<file path="src/rtl/viterbi_pkg.sv">
// Shared constants and traceback FSM state type for the Viterbi traceback unit.
package viterbi_pkg;

    localparam int WORD_NUM     = 16;
    localparam int WORD_NUM_BIT = 4;
    localparam int POS_NUM      = 11;
    localparam int POS_NUM_BIT  = 4;

    typedef enum logic [1:0] {
        IDLE = 2'd0,
        EMIT = 2'd1,
        READ = 2'd2,
        WAIT = 2'd3
    } traceback_state_e;

endpackage

</file>
<file path="src/rtl/viterbi_traceback_if.sv">
// Bus bundle for the traceback unit: start request, backpointer memory port,
// path-tag stream and status. The slave modport is the traceback engine.
interface viterbi_traceback_if
    import viterbi_pkg::*;
#(
    parameter int word_num_bit = WORD_NUM_BIT,
    parameter int POS_num_bit  = POS_NUM_BIT
);

    logic                    start;
    logic [word_num_bit:0]   sentence_len;
    logic [POS_num_bit-1:0]  best_tag;

    logic                    bp_rd_en;
    logic [word_num_bit-1:0] bp_rd_word;
    logic [POS_num_bit-1:0]  bp_rd_tag;
    logic [POS_num_bit-1:0]  bp_rd_data;

    logic [POS_num_bit-1:0]  tag_out;
    logic [word_num_bit-1:0] tag_word;
    logic                    tag_valid;
    logic                    tag_last;
    logic                    tag_ready;

    logic                    busy;
    logic                    done;
    logic                    err;

    modport master (
        output start, sentence_len, best_tag, bp_rd_data, tag_ready,
        input  bp_rd_en, bp_rd_word, bp_rd_tag,
        input  tag_out, tag_word, tag_valid, tag_last,
        input  busy, done, err
    );

    modport slave (
        input  start, sentence_len, best_tag, bp_rd_data, tag_ready,
        output bp_rd_en, bp_rd_word, bp_rd_tag,
        output tag_out, tag_word, tag_valid, tag_last,
        output busy, done, err
    );

endinterface

</file>
<file path="src/rtl/viterbi_traceback.sv">
// Viterbi traceback: walks the backpointer memory from the last word to word 0,
// streaming one path tag per word. Optional TRACEBACK_RANGE_CHECK_EN clamps out-of-range tags.
module viterbi_traceback
    import viterbi_pkg::*;
#(
    parameter int word_num     = WORD_NUM,
    parameter int word_num_bit = WORD_NUM_BIT,
    parameter int POS_num      = POS_NUM,
    parameter int POS_num_bit  = POS_NUM_BIT
) (
    input  logic               clk,
    input  logic               reset_viterbi_traceback,
    viterbi_traceback_if.slave vt
);

`ifdef TRACEBACK_RANGE_CHECK_EN
    localparam bit RangeCheck = 1'b1;
`else
    localparam bit RangeCheck = 1'b0;
`endif

    localparam logic [POS_num_bit-1:0] MaxTag = POS_num_bit'(POS_num - 1);
    localparam logic [word_num_bit:0]  MaxLen = (word_num_bit + 1)'(word_num);

    traceback_state_e        state_q, state_d;
    logic [word_num_bit-1:0] idx_q, idx_d;
    logic [POS_num_bit-1:0]  curTag_q, curTag_d;
    logic                    done_q, done_d;
    logic                    err_q, err_d;

    logic                    lenOk;
    logic                    bestBad;
    logic                    dataBad;
    logic                    emitActive;
    logic                    readActive;
    logic [word_num_bit-1:0] startIdx;

    assign lenOk    = (vt.sentence_len != '0) && (vt.sentence_len <= MaxLen);
    assign startIdx = word_num_bit'(vt.sentence_len - 1'b1);
    assign bestBad  = RangeCheck && (vt.best_tag > MaxTag);
    assign dataBad  = RangeCheck && (vt.bp_rd_data > MaxTag);

    always_ff @(posedge clk) begin
        if (reset_viterbi_traceback) begin
            state_q  <= IDLE;
            idx_q    <= '0;
            curTag_q <= '0;
            done_q   <= 1'b0;
            err_q    <= 1'b0;
        end else begin
            state_q  <= state_d;
            idx_q    <= idx_d;
            curTag_q <= curTag_d;
            done_q   <= done_d;
            err_q    <= err_d;
        end
    end

    // READ is only entered with idx_q > 0, so the decrement in WAIT cannot wrap.
    always_comb begin
        state_d  = state_q;
        idx_d    = idx_q;
        curTag_d = curTag_q;
        done_d   = 1'b0;
        err_d    = err_q;

        unique case (state_q)
            IDLE: begin
                if (vt.start) begin
                    if (lenOk) begin
                        state_d  = EMIT;
                        idx_d    = startIdx;
                        curTag_d = bestBad ? '0 : vt.best_tag;
                        if (bestBad) begin
                            err_d = 1'b1;
                        end
                    end else begin
                        done_d = 1'b1;
                        err_d  = 1'b1;
                    end
                end
            end
            EMIT: begin
                if (vt.tag_ready) begin
                    if (idx_q == '0) begin
                        state_d = IDLE;
                        done_d  = 1'b1;
                    end else begin
                        state_d = READ;
                    end
                end
            end
            READ: begin
                state_d = WAIT;
            end
            WAIT: begin
                state_d  = EMIT;
                idx_d    = idx_q - 1'b1;
                curTag_d = dataBad ? '0 : vt.bp_rd_data;
                if (dataBad) begin
                    err_d = 1'b1;
                end
            end
            default: begin
                state_d = IDLE;
            end
        endcase
    end

    assign emitActive = (state_q == EMIT);
    assign readActive = (state_q == READ);

    // Data outputs are forced to zero whenever their strobe is low.
    assign vt.tag_valid  = emitActive;
    assign vt.tag_out    = emitActive ? curTag_q : '0;
    assign vt.tag_word   = emitActive ? idx_q : '0;
    assign vt.tag_last   = emitActive && (idx_q == '0);

    assign vt.bp_rd_en   = readActive;
    assign vt.bp_rd_word = readActive ? idx_q : '0;
    assign vt.bp_rd_tag  = readActive ? curTag_q : '0;

    assign vt.busy       = (state_q != IDLE);
    assign vt.done       = done_q;
    assign vt.err        = err_q;

endmodule
</file>
<file path="src/flat_wrapper.sv">
// flat-port wrapper written by rule: the top's interface ports become plain ports
module viterbi_traceback_flat import viterbi_pkg::*;
#(
    parameter int word_num     = WORD_NUM,
    parameter int word_num_bit = WORD_NUM_BIT,
    parameter int POS_num      = POS_NUM,
    parameter int POS_num_bit  = POS_NUM_BIT
)
  (clk, reset_viterbi_traceback, vt_start, vt_sentence_len, vt_best_tag, vt_bp_rd_data, vt_tag_ready, vt_bp_rd_en, vt_bp_rd_word, vt_bp_rd_tag, vt_tag_out, vt_tag_word, vt_tag_valid, vt_tag_last, vt_busy, vt_done, vt_err);
  viterbi_traceback_if #(.word_num_bit(word_num_bit), .POS_num_bit(POS_num_bit)) vt_i ();
  input  logic clk;
  input  logic reset_viterbi_traceback;
  input wire logic [$bits(vt_i.start)-1:0] vt_start;
  input wire logic [$bits(vt_i.sentence_len)-1:0] vt_sentence_len;
  input wire logic [$bits(vt_i.best_tag)-1:0] vt_best_tag;
  input wire logic [$bits(vt_i.bp_rd_data)-1:0] vt_bp_rd_data;
  input wire logic [$bits(vt_i.tag_ready)-1:0] vt_tag_ready;
  output wire logic [$bits(vt_i.bp_rd_en)-1:0] vt_bp_rd_en;
  output wire logic [$bits(vt_i.bp_rd_word)-1:0] vt_bp_rd_word;
  output wire logic [$bits(vt_i.bp_rd_tag)-1:0] vt_bp_rd_tag;
  output wire logic [$bits(vt_i.tag_out)-1:0] vt_tag_out;
  output wire logic [$bits(vt_i.tag_word)-1:0] vt_tag_word;
  output wire logic [$bits(vt_i.tag_valid)-1:0] vt_tag_valid;
  output wire logic [$bits(vt_i.tag_last)-1:0] vt_tag_last;
  output wire logic [$bits(vt_i.busy)-1:0] vt_busy;
  output wire logic [$bits(vt_i.done)-1:0] vt_done;
  output wire logic [$bits(vt_i.err)-1:0] vt_err;
  assign vt_i.start = vt_start;
  assign vt_i.sentence_len = vt_sentence_len;
  assign vt_i.best_tag = vt_best_tag;
  assign vt_i.bp_rd_data = vt_bp_rd_data;
  assign vt_i.tag_ready = vt_tag_ready;
  assign vt_bp_rd_en = vt_i.bp_rd_en;
  assign vt_bp_rd_word = vt_i.bp_rd_word;
  assign vt_bp_rd_tag = vt_i.bp_rd_tag;
  assign vt_tag_out = vt_i.tag_out;
  assign vt_tag_word = vt_i.tag_word;
  assign vt_tag_valid = vt_i.tag_valid;
  assign vt_tag_last = vt_i.tag_last;
  assign vt_busy = vt_i.busy;
  assign vt_done = vt_i.done;
  assign vt_err = vt_i.err;
  viterbi_traceback #(.word_num(word_num), .word_num_bit(word_num_bit), .POS_num(POS_num), .POS_num_bit(POS_num_bit)) u_core (.clk(clk), .reset_viterbi_traceback(reset_viterbi_traceback), .vt(vt_i));
endmodule
</file>
<file path="config.mk">
export PLATFORM = ihp-sg13g2
export DESIGN_NAME = viterbi_traceback_flat
export DESIGN_NICKNAME = d
export VERILOG_FILES = /design/src/rtl/viterbi_pkg.sv /design/src/rtl/viterbi_traceback_if.sv /design/src/rtl/viterbi_traceback.sv /design/src/flat_wrapper.sv
export SDC_FILE = /design/constraint.sdc
export NUM_CORES = 1
export LEC_CHECK = 0
export ABC_AREA = 1
export BUFFER_PORTS_ARGS = -buffer_cell sg13g2_buf_2
export CORE_AREA = 18 18 81 84
export CTS_CLUSTER_SIZE = 6
export DETAILED_ROUTE_END_ITERATION = 8
export DIE_AREA = 0 0 99 102
export PLACE_DENSITY = 0.81
export SLEW_MARGIN = 5
export SYNTH_ARGS = -nofsm -noshare
export SYNTH_HDL_FRONTEND = slang
export SYNTH_SLANG_ARGS = --single-unit
</file>
<file path="constraint.sdc">
create_clock -name clk -period 1.6 [get_ports clk]
set_input_delay 0.32 -clock clk [delete_from_list [all_inputs] [get_ports clk]]
set_output_delay 0.32 -clock clk [all_outputs]
set_load 0.02 [all_outputs]
</file>
<file path="ihp-sg13g2_excerpts/config.mk">
# From ihp-sg13g2/config.mk (excerpt)
# The design's config.mk overrides what is set with ?=.
export DONT_USE_CELLS += \
sg13g2_lgcp_1 \
sg13g2_sighold \
sg13g2_slgcp_1 \
sg13g2_dfrbp_2
export IO_PLACER_V ?= Metal2
export IO_PLACER_H ?= Metal3
export CORE_MARGIN ?= 17.5
export PLACE_DENSITY ?= 0.65
export MIN_ROUTING_LAYER    ?= Metal2
export MAX_ROUTING_LAYER    ?= Metal5
</file>
<file path="ihp-sg13g2_excerpts/tech.lef">
# From ihp-sg13g2/lef/sg13g2_tech.lef (excerpt)
LAYER Metal1
  TYPE ROUTING ;
  DIRECTION HORIZONTAL ;
  PITCH 0.42 ;
  WIDTH 0.16 ;
END Metal1
LAYER Metal2
  TYPE ROUTING ;
  DIRECTION VERTICAL ;
  PITCH 0.48 ;
  WIDTH 0.20 ;
END Metal2
LAYER Metal3
  TYPE ROUTING ;
  DIRECTION HORIZONTAL ;
  PITCH 0.42 ;
  WIDTH 0.20 ;
END Metal3
LAYER Metal4
  TYPE ROUTING ;
  DIRECTION VERTICAL ;
  PITCH 0.48 ;
  WIDTH 0.20 ;
END Metal4
LAYER Metal5
  TYPE ROUTING ;
  DIRECTION HORIZONTAL ;
  PITCH 0.42 ;
  WIDTH 0.20 ;
END Metal5
# From ihp-sg13g2/lef/sg13g2_stdcell.lef (excerpt)
SITE CoreSite
  CLASS CORE ;
  SIZE 0.48 BY 3.78 ;
END CoreSite
</file>
<file path="ihp-sg13g2_excerpts/setRC.tcl">
# From ihp-sg13g2/setRC.tcl (excerpt)
# Resistance in kohm and capacitance in pF, per um of wire. Final timing uses extracted values instead.
set_layer_rc -layer Metal2 -resistance 2.53519E-03 -capacitance 1.69121E-04
set_layer_rc -layer Metal3 -resistance 1.54329E-03 -capacitance 1.82832E-04
set_layer_rc -layer Metal4 -resistance 6.31424E-04 -capacitance 1.66454E-04
set_layer_rc -layer Metal5 -resistance 6.84051E-04 -capacitance 8.57431E-05
set_wire_rc -signal -resistance 2.07259E-03 -capacitance 1.73072E-04
set_wire_rc -clock -resistance 2.48603E-03 -capacitance 1.44812E-04
</file>
<file path="ihp-sg13g2_excerpts/cells.lib">
/* Excerpt of the cell library that the flow read, with its values unchanged. Cells: for some kinds
   of gate, the type with the most total area after synthesis of the first run. Some cells of the
   worst setup path after layout of the first run are included. Some of that path's arcs have their
   delay table, in full. The other tables are samples, cut to their first index points. Other cells,
   attributes and tables are omitted. */
/* ihp-sg13g2/lib/sg13g2_stdcell_typ_1p20V_25C.lib */
library (sg13g2_stdcell_typ_1p20V_25C) {
  delay_model : table_lookup;
  capacitive_load_unit (1,pf);
  leakage_power_unit : "1pW";
  time_unit : "1ns";
  voltage_unit : "1V";
  nom_temperature : 25;
  nom_voltage : 1.2;
  operating_conditions (sg13g2_stdcell_typ_1p20V_25C) {
    process : 1;
    temperature : 25;
    voltage : 1.2;
  }
  power_lut_template (POWER_7x7ds1) {
    variable_1 : input_transition_time;
    variable_2 : total_output_net_capacitance;
  }
  lu_table_template (TIMING_DELAY_7x7ds1) {
    variable_1 : input_net_transition;
    variable_2 : total_output_net_capacitance;
  }
  power_lut_template (passive_POWER_7x1ds1) {
    variable_1 : input_transition_time;
  }
  cell (sg13g2_dfrbpq_1) {
    area : 48.9888;
    cell_leakage_power : 510.516;
    pin (Q) {
      direction : "output";
      function : "IQ";
    }
    pin (CLK) {
      direction : "input";
      capacitance : 0.00276968;
      internal_power () {
        rise_power (passive_POWER_7x1ds1) {
          index_1 ("0.0186, 0.0966, 0.174");
          values ( \
            "0.0110468, 0.0106605, 0.0106869" \
          );
        }
      }
    }
    pin (D) {
      direction : "input";
      capacitance : 0.00141962;
    }
    pin (RESET_B) {
      direction : "input";
      capacitance : 0.00508666;
    }
    ff (IQ,IQN) {
      clear : "RESET_B'";
      clocked_on : "CLK";
      next_state : "D";
    }
  }
  cell (sg13g2_inv_1) {
    area : 5.4432;
    pin (Y) {
      direction : "output";
      function : "!(A)";
      timing () {
        related_pin : "A";
        timing_sense : negative_unate;
        timing_type : combinational;
        cell_fall (TIMING_DELAY_7x7ds1) {
          index_1 ("0.0186, 0.0966, 0.174, 0.3294, 0.6408, 1.263, 2.5074");
          index_2 ("0.001, 0.0234, 0.039, 0.0648, 0.108, 0.18, 0.3");
          values ( \
            "0.0198838, 0.0721482, 0.106608, 0.163526, 0.258838, 0.417664, 0.68239", \
            "0.0396842, 0.11785, 0.155482, 0.21366, 0.309006, 0.467732, 0.732414", \
            "0.0504068, 0.151895, 0.196172, 0.259858, 0.357974, 0.517016, 0.781368", \
            "0.0639681, 0.20284, 0.259958, 0.33725, 0.447722, 0.613551, 0.87889", \
            "0.0825663, 0.278092, 0.355484, 0.457674, 0.59548, 0.788178, 1.07181", \
            "0.10692, 0.382434, 0.493138, 0.633677, 0.820791, 1.06594, 1.40599", \
            "0.138582, 0.518518, 0.678865, 0.883179, 1.1421, 1.4823, 1.92415" \
          );
        }
      }
    }
    pin (A) {
      direction : "input";
      capacitance : 0.00286745;
    }
  }
  cell (sg13g2_nand2_1) {
    area : 7.2576;
    cell_leakage_power : 81.2456;
    pin (Y) {
      direction : "output";
      function : "!(A*B)";
    }
    pin (A) {
      direction : "input";
      capacitance : 0.00288593;
    }
    pin (B) {
      direction : "input";
      capacitance : 0.00297812;
    }
  }
  cell (sg13g2_nor2_1) {
    area : 7.2576;
    cell_leakage_power : 82.9235;
    pin (Y) {
      direction : "output";
      function : "!(A+B)";
      timing () {
        related_pin : "B";
        timing_sense : negative_unate;
        timing_type : combinational;
        cell_rise (TIMING_DELAY_7x7ds1) {
          index_1 ("0.0186, 0.0966, 0.174, 0.3294, 0.6408, 1.263, 2.5074");
          index_2 ("0.001, 0.0234, 0.039, 0.0648, 0.108, 0.18, 0.3");
          values ( \
            "0.0354437, 0.167884, 0.257977, 0.406183, 0.654438, 1.06774, 1.75696", \
            "0.0583183, 0.203188, 0.293381, 0.442158, 0.690831, 1.10461, 1.79402", \
            "0.0706742, 0.236449, 0.327929, 0.476635, 0.725244, 1.14, 1.82824", \
            "0.0875366, 0.294866, 0.395804, 0.54924, 0.798443, 1.21217, 1.90141", \
            "0.110238, 0.382659, 0.507416, 0.682432, 0.944948, 1.36212, 2.05097", \
            "0.139966, 0.503209, 0.664244, 0.885028, 1.19355, 1.64636, 2.34522", \
            "0.178398, 0.659607, 0.878351, 1.16965, 1.5666, 2.11326, 2.89652" \
          );
        }
      }
      internal_power () {
        related_pin : "B";
        rise_power (POWER_7x7ds1) {
          index_1 ("0.0186, 0.0966");
          index_2 ("0.001, 0.0234");
          values ( \
            "0.00214703, 0.00254861", \
            "0.00206685, 0.00230515" \
          );
        }
      }
    }
    pin (A) {
      direction : "input";
      capacitance : 0.00304068;
    }
    pin (B) {
      direction : "input";
      capacitance : 0.00291906;
    }
  }
}
</file>
== The excerpt's cells in the synthesized netlist of the first run ==
{| class="wikitable"
|+ Cells by type
! cell !! count !! area of all instances (sq um)
|-
| dfrbpq_1 || 12 || 587.9
|-
| nor2_1 || 39 || 283.0
|-
| nand2_1 || 31 || 225.0
|-
| inv_1 || 17 || 92.5
|-
| other types (14) || 45 || 468.1
|-
| total || 144 || 1656.5
|}

== Cell delays on the worst setup path of the routed design of the first run ==
With extracted wires. A load is pins plus wire; the timer also models wire resistance, so a delay can differ from the table's value at that load.

* Path type: register -> output
* Clock arrival at the launching flip-flop: 0.1703 ns

{| class="wikitable"
|+ Arc by arc
! cell !! arc !! edges !! input wire delay (ns) !! slew at the input (ns) !! fanout !! output load (pF) !! cell delay (ns) !! output arrival (ns)
|-
| dfrbpq_1 || CLK -> Q || rise -> rise || 0.0000 || 0.0750 || 7 || 0.0358 || 0.2834 || 0.4537
|-
| inv_1 || A -> Y || rise -> fall || 0.0004 || 0.1506 || 2 || 0.0066 || 0.0706 || 0.5246
|-
| nor2_1 || B -> Y || fall -> rise || 0.0000 || 0.0484 || 3 || 0.0129 || 0.1171 || 0.6418
|-
| inv_1 || A -> Y || rise -> fall || 0.0001 || 0.1283 || 8 || 0.0355 || 0.1628 || 0.8046
|-
| nor2_1 || B -> Y || fall -> rise || 0.0004 || 0.1293 || 1 || 0.0042 || 0.0858 || 0.8907
|-
| buf_2 || A -> X || rise -> rise || 0.0000 || 0.0712 || 1 || 0.0251 || 0.1183 || 1.0091
|}

* Arrival time: 1.0096 ns
* Data required time: 1.2800 ns
* Path slack: 0.2704 ns

==> results of run 1 <==
[synthesized netlist by cell type (3+ instances only)]
master / n
dfrbpq_1: 12
a21oi_1: 8
nor2b_1: 5
nand2_1: 31
nand3_1: 11
nand2_2: 3
buf_8: 3
nor2_2: 3
nor2_1: 39
inv_1: 17
[worst max-delay path, cell delays in order, from the launching register on]
cell and delay [ps]:
dfrbpq_1 280, inv_1 70, nor2_1 120, inv_1 160, nor2_1 90, buf_2 120
[final timing paths]
kind                                      endpoint  cells past startpoint  slack, ps
worst max-delay path               vt_bp_rd_tag[3]                      5        270
worst min-delay path                 u_core.vt.err                      2        300
worst max register to register  u_core.curTag_q[2]                      9        480
worst min register to register       u_core.vt.err                      2        310
[area by class of cell]
type,count,area [µm²],area share
clock buffers,3,27.22,0.01317
repair buffers,43,381.0,0.1844
tie cells,12,87.09,0.04214
multi-input cells,108,876.4,0.4241
flip-flops and latches,12,587.9,0.2845
inverters,19,107.1,0.05180
[metal layers]
metal	vias to the layer above	part of all wire	GRT usage
Metal5	-	0	0
Metal1	539	-	-
Metal2	372	0.58	0.1246
Metal4	0	0.0045	0
Metal3	6	0.41	0.07321
[flip-flops by register name, summed over array words and instances (netlist names)]
name / count
u_core.state_q: 2
u_core.vt.err: 1
u_core.idx_q: 4
u_core.vt.done: 1
u_core.curTag_q: 4
[power groups by stage]
stage	Combinational [W]	Sequential (W)	Clock (W)
finish	0.000140	0.000446	0.0000995
detailed placement	0.000140	0.000454	0
global placement	0.000138	0.000454	0
CTS	0.000141	0.000446	0.000102
floorplan	0.000104	0.000451	0
global route	0.000159	0.000447	0.000112
[cells by family after synthesis]
family          synth area share
compound gates           0.05476
buf+inv                   0.1117
simple gates              0.4567
xor+xnor                 0.01752
other cells             0.004381
flops                     0.3549
[stage by stage]
stage / setup WS, ps / total power (W) / hold slack (ps) / cell area (µm²)
CTS: 260.7 / 0.0006892 / 297.7 / 2067
global placement: 423.7 / 0.0005924 / 283.3 / 2039
detailed placement: 380.2 / 0.0005942 / 290.4 / 2039
finish: 270.4 / 0.0006852 / 295.8 / 2067
global route: 170.1 / 0.0007191 / 292.3 / 2067
floorplan: 449.9 / 0.0005547 / 285.6 / 1736
==> impl_results.md, run 1 <==
- Clock sink total: 12
- Max Cap Viol: 0
- Post-route insts no fill: 197
- Vias: 917
- Slew Viols, Final: 0
- Peak supply drop: 4.161 mV
- Post-CTS setup buffer count: 0
- Post-cts sizing count: 0
- HPWL after DPL: 2.795 mm
- Startpoint Class: register
- Cts hold-fix bufs: 0
- Clock latency on the worst-skew pair: 170 ps
- Sequential share of power: 0.651
- Number of port buffers: 38
- Metal4 WL: 15 µm
- Die area: 0.01010 mm²
- Endpoints failing hold: 0
- Count of cell types in the netlist: 18
- First-pass GRT wire length: 5.407 mm
- Dominant cell type by area after synthesis: dfrbpq_1
- Initial cell density of the core: 0.4131
- Net Sw Frac: 0.2311
- Tcrit/Tclk final: 0.8310
- IO Pins: 39
- Detail Route Antenna Nets: 0
- Post-synthesis cell count: 144
- DRC viols: 0
- Grt total ovfl: 0
- Clk buf depth: 2
- R2r startpoint: u_core.state_q[0]
- Post-Syn Area per Cell: 11.50 µm²
- Min cycle time layout: 1330 ps
- GRT Total Usage: 0.04819
- Routed wire length: 3.340 mm
- Core area: 0.004010 mm²
- Routed vias/inst: 4.655
- Antenna violations before repair: 0
- Max FO, Critical Path: 8
- Die W: 99 µm
- Synth Flop Type: dfrbpq_1
- Most common cell after layout, fill and taps aside: buf_2
- Area contributors post-synth: dfrbpq_1 35%, nor2_1 17%, nand2_1 14%
- Util after Layout: 0.5154
- Critical path class: register to primary output
- Worst setup path start: u_core.state_q[1]
- Critical Path AT: 1010 ps
- 1st-iter DRT viols: 65
- Worst setup EP type: primary output
- Sum Neg Setup Slack: 0 ps
- Layout Skew: 8.892 ps
- P_sw: 0.0001583 W
- Seq/Total Area, Yosys: 0.3549
- Largest net degree at the start of global routing: 9
- Pleak: 123.6 nW
- DP Cell Count: 194
- Clk root buf: buf_2
- Synth warn: 1
- Worst-path clk slew: 80 ps
- Final Wtd Congestion: 0.4815
- CTS tree: done
- # fillers: 273
- Metal3 WL: 1.382 mm
- Post-synth top area share: 0.3549
- Post-synthesis register bit count: 12
- RSZ-0062 raised after global routing: false
- Internal: 0.0005268 W
- Worst Min Path Start: reset_viterbi_traceback
- Power share of the combinational group: 0.204
- Die H: 102 µm
- Layout Nets: 216
- Run status: completed
- Commonest non-fill, non-tap cells in the layout: 41 x buf_2, 39 x nor2_1, 31 x nand2_1, 17 x inv_1
- Synth-to-layout area growth: 24.75%
- Clock share of power: 0.145
- Vias in the first global route: 950
- CP required: 1280 ps
- Relative max-transition margin: 0.9314
- Worst-margin pin slew: 171.9 ps
- Routed length per instance: 16.95 µm
- Sum of routed wire segments on Metal2: 1.942 mm
- H-tree depth: 1
- Total iterations of the first detailed-routing run: 4
- Row count: 17
- Tap Count: 0
- Share of cells above drive strength 1: 0.2487
- Power per Cell Area: 331.6 mW/mm²
- # diodes: 0
- Finish-stage setup viols: 0
- Max frequency: 0.7521 GHz
- Cell area after synthesis: 0.001657 mm²
- Max-fanout violation count: 0
- CTS Buf Count: 3
- Hold WC Path Type: input port to register
Note: power is estimated with default switching activity, not from simulation.
==> run 2: changes to the inputs <==
- PLACE_DENSITY: 0.81 -> 0.83
- clock period: 1.6 -> 1.22 ns (I/O delays scaled with it)
==> impl_results.md, run 2 (same netlist as run 1, synthesis figures left out) <==
- Run status: completed
- Grt total ovfl: 0
- R2r endpoint: u_core.curTag_q[3]
- Largest net degree at the start of global routing: 9
- Total iterations of the first detailed-routing run: 4
- CTS tree: done
- FF-to-FF setup slack: 200 ps
- H-tree depth: 1
- Sum Neg Setup Slack: 0 ps
- Row count: 17
- Share of cells above drive strength 1: 0.2908
- # diodes: 0
- R2r startpoint: u_core.state_q[0]
- Clock sink total: 12
- Max-fanout violation count: 0
- Die area: 0.01010 mm²
- Worst Min Path Start: reset_viterbi_traceback
- Layout Skew: 14.78 ps
- Commonest non-fill, non-tap cells in the layout: 42 x buf_2, 37 x nor2_1, 30 x nand2_1, 16 x inv_1, 12 x tiehi
- Clk root buf: buf_2
- Critical path class: register to primary output
- 1st-iter DRT viols: 78
- Tcrit/Tclk final: 0.9206
- Startpoint Class: register
- Endpoints failing hold: 0
- Routed wire length: 3.317 mm
- CP required: 980 ps
- Most common cell after layout, fill and taps aside: buf_2
- Number of port buffers: 38
- Cts hold-fix bufs: 0
- Critical Path AT: 880 ps
- Power per Cell Area: 434.2 mW/mm²
- DRC viols: 0
- Clk buf depth: 2
- Pleak: 123.8 nW
- Worst min-delay path endpoint: u_core.vt.done
- # fillers: 265
- GRT Total Usage: 0.04839
- R2R cell count: 9
- Post-route cell area: 0.002085 mm²
- CTS Buf Count: 3
- Worst setup EP type: primary output
- Peak supply drop: 4.305 mV
- Max FO, Critical Path: 8
- Max Cap Viol: 0
- Min cycle time layout: 1123 ps
- Antenna violations before repair: 0
- Clock latency on the worst-skew pair: 170 ps
- Finish-stage setup viols: 0
- Layout Nets: 215
- Vias in the first global route: 980
- Vias: 900
- Post-route insts no fill: 196
- DP Cell Count: 193
- Max frequency: 0.8903 GHz
- Final Wtd Congestion: 0.5004
- Core area: 0.004010 mm²
- Die H: 102 µm
- Routed vias/inst: 4.592
- Detail Route Antenna Nets: 0
- HPWL after DPL: 2.785 mm
- Relative max-transition margin: 0.9322
- Area after DPL: 0.002034 mm²
- IO Pins: 39
- Worst-margin pin slew: 170.1 ps
- Largest registers: u_core.curTag_q: 4 flops, u_core.idx_q: 4 flops, u_core.state_q: 2 flops
- Hold Slack: 212.9 ps
- Initial cell density of the core: 0.4131
- Hold-critical path depth: 2
- First-pass GRT wire length: 5.479 mm
- Hold WC Path Type: input port to register
- Worst-path clk slew: 80 ps
- Post-CTS setup buffer count: 0
- Synth-to-layout area growth: 25.85%
- Routed length per instance: 16.92 µm
- Slew Viols, Final: 0
- Tap Count: 0
- Die W: 99 µm
==> run 2: changes by cell type in the layout (fill, tap and decap cells not counted), moves of 2 or more <==
cell | before | now
nor2_2 | 3 | 5
dfrbpq_1 | 12 | 10
buf_1 | 5 | 2
nor2_1 | 39 | 37
dfrbpq_2 | 0 | 2
==> run 2: worst max-delay path: stages (launching register included) <==
cell      delay (ps)
dfrbpq_2         250
inv_1             80
nor2_2           100
inv_2             90
nor2_1            80
buf_2            110
==> run 2: worst max path at each step <==
stage / startpoint / end / slack, ps / cells after the start
floorplan: u_core.state_q[1] / vt_bp_rd_tag[0] / 150 / 4
global placement: vt_sentence_len[2] / u_core.curTag_q[2] / 170 / 10
detailed placement: vt_sentence_len[2] / u_core.curTag_q[3] / 140 / 10
CTS: u_core.state_q[1] / vt_tag_out[0] / 40 / 5
global route: u_core.state_q[1] / vt_bp_rd_word[1] / -9 / 5
finish: u_core.state_q[1] / vt_bp_rd_word[1] / 100 / 5
==> run 2: per-stage QoR <==
stage	power [W]	worst slack [ps]	util
CTS	0.0009060	35.49	0.5154
finish	0.0009053	96.81	0.5199
floorplan	0.0007274	145.9	-
global route	0.0009547	-8.985	0.5199
global placement	0.0007760	170.3	0.5072
detailed placement	0.0007775	135.9	0.5072
==> run 2: power by group <==
group | switching, W | internal (W)
sequential | 0.0000147 | 0.000572
clock | 0.0000826 | 0.0000494
combinational | 0.000112 | 0.0000750
total | 0.000209 | 0.000696
==> run 2: layer usage <==
layer	up-vias	global-route usage	wire, µm
Metal1	538	-	-
Metal2	355	0.1302	1984
Metal3	7	0.06949	1292
Metal4	0	0	41
Metal5	-	0	0
==> run 2: layout make-up <==
class,count,area [µm²],area share
inverters,19,108.9,0.05222
multi-input cells,108,887.2,0.4256
tie cells,12,87.09,0.04178
repair buffers,42,382.8,0.1836
clock buffers,3,27.22,0.01305
flip-flops and latches,12,591.5,0.2837
==> run 2: repair_timing <==
| action | in CTS | in global routing |
|---|---|---|
| resized for setup | 3 | 5 |
| hold endpoints to repair | 0 | 0 |
| setup endpoints to repair | 14 | 17 |
==> run 3: changes to the inputs <==
- CORE_AREA: 18 18 81 84 -> not set
- CORE_ASPECT_RATIO: not set -> 1.25
- CORE_UTILIZATION: not set -> 26
- DIE_AREA: 0 0 99 102 -> not set
- PLACE_DENSITY: 0.83 -> 0.6
==> impl_results.md, run 3 (same netlist as run 1, synthesis figures left out) <==
- Worst-margin pin slew: 151.7 ps
- Hold WC Path Type: input port to register
- Vias: 933
- # fillers: 440
- Core area: 0.006176 mm²
- Total iterations of the first detailed-routing run: 4
- Run status: completed
- H-tree depth: 1
- Post-route cell area: 0.002105 mm²
- Routed length per instance: 18.40 µm
- Clock latency on the worst-skew pair: 170 ps
- Max Cap Viol: 0
- WP buf/inv: 3
- Largest net degree at the start of global routing: 9
- Relative max-transition margin: 0.9395
- Most common cell after layout, fill and taps aside: buf_2
- Clk buf depth: 2
- Sum Neg Setup Slack: 0 ps
- Layout Nets: 216
- Startpoint Class: register
- Detail Route Antenna Nets: 0
- GRT Total Usage: 0.03968
- Placement Setup Slack: 124.2 ps
- Min cycle time layout: 1104 ps
- First-pass GRT wire length: 5.788 mm
- Routed wire length: 3.624 mm
- # diodes: 0
- DP Cell Count: 194
- Number of port buffers: 38
- CTS Buf Count: 3
- Initial cell density of the core: 0.2682
- Grt total ovfl: 0
- Setup WS post-layout: 115.5 ps
- Worst setup EP type: primary output
- Final Wtd Congestion: 0.5083
- Die area: 0.01322 mm²
- Power per Cell Area: 452.1 mW/mm²
- Tcrit/Tclk final: 0.9053
- Max-fanout violation count: 0
- CTS tree: done
- HPWL after DPL: 2.978 mm
- Die H: 124.2 µm
- Vias in the first global route: 963
- Storage element area: 591.5 µm²
- Area after DPL: 0.002043 mm²
- Max FO, Critical Path: 7
- Largest registers: u_core.curTag_q: 4 flops, u_core.idx_q: 4 flops, u_core.state_q: 2 flops
- Max frequency: 0.9054 GHz
- CP required: 980 ps
- Clock sink total: 12
- Share of cells above drive strength 1: 0.2843
- IO Pins: 39
- Peak supply drop: 2.811 mV
- Routed vias/inst: 4.736
- Endpoints failing hold: 0
- Tap Count: 0
- 1st-iter DRT viols: 50
- Largest stage delay, worst path: 230 ps
- DRC viols: 0
- Slew Viols, Final: 0
- Power Total: 0.0009516 W
- Critical-path top delay cell: dfrbpq_2
- RSZ-0062 raised after global routing: false
- Commonest non-fill, non-tap cells in the layout: 39 x buf_2, 38 x nor2_1, 30 x nand2_1, 16 x inv_1, 12 x tiehi
- Pleak: 258.1 nW
- Finish-stage setup viols: 0
- Critical path class: register to primary output
- Row count: 23
- Area of the multi-input gates: 883.6 µm²
- Critical Path, Cell by Cell: inv_1 -> nand2_2 -> buf_4 -> nor2_1 -> buf_2
- Layout Skew: 2.457 ps
- Cts hold-fix bufs: 0
- Synth-to-layout area growth: 27.05%
- Post-route insts no fill: 197
- Antenna violations before repair: 0
- Critical Path AT: 860 ps
- Clk root buf: buf_4
- Worst-path clk slew: 40 ps
- Die W: 106.4 µm
- CP top delay family: buffers and inverters
## run 3: metrics by stage
step	utilization	hold slack, ps
after floorplan	-	285.6
after global placement	0.3308	280.9
after detailed placement	0.3308	283.7
after CTS	0.3390	213.3
after global routing	0.3408	222.0
final	0.3408	221.1
## run 3: layout make-up
type / count / share of cell area
Clock buffer: 3 / 0.02069
Inverter: 19 / 0.05172
Multi-Input combinational cell: 108 / 0.4198
Sequential cell: 12 / 0.2810
Tie cell: 12 / 0.04138
Timing Repair Buffer: 43 / 0.1853
## run 3: path summary, 6_finish.rpt
check                     startpoint                 end  slack [ps]  cells past startpoint
max                u_core.state_q[1]       vt_tag_out[2]         120                      5
min          reset_viterbi_traceback       u_core.vt.err         220                      2
max reg2reg        u_core.state_q[0]  u_core.curTag_q[2]         190                      8
min reg2reg            u_core.vt.err       u_core.vt.err         300                      2
## run 3: where the power goes
part	switching (W)	internal, W	total (W)
Combinational	0.000114	0.0000746	0.000189
Clock	0.0000810	0.0000905	0.000172
Sequential	0.0000151	0.000576	0.000591
Total	0.000211	0.000741	0.000952
## run 3: timing repair
action,4_1_cts,5_1_grt
setup buffers,0,0
gates cloned,0,0
gates resized for setup,3,3
endpoints found under the setup margin,14,12
## run 3: routing by layer
layer | vias up | track usage | wire, µm
Metal5 | - | 0 | 0
Metal4 | 0 | 0 | 34
Metal3 | 8 | 0.06411 | 1594
Metal2 | 384 | 0.09760 | 1995
Metal1 | 541 | - | -
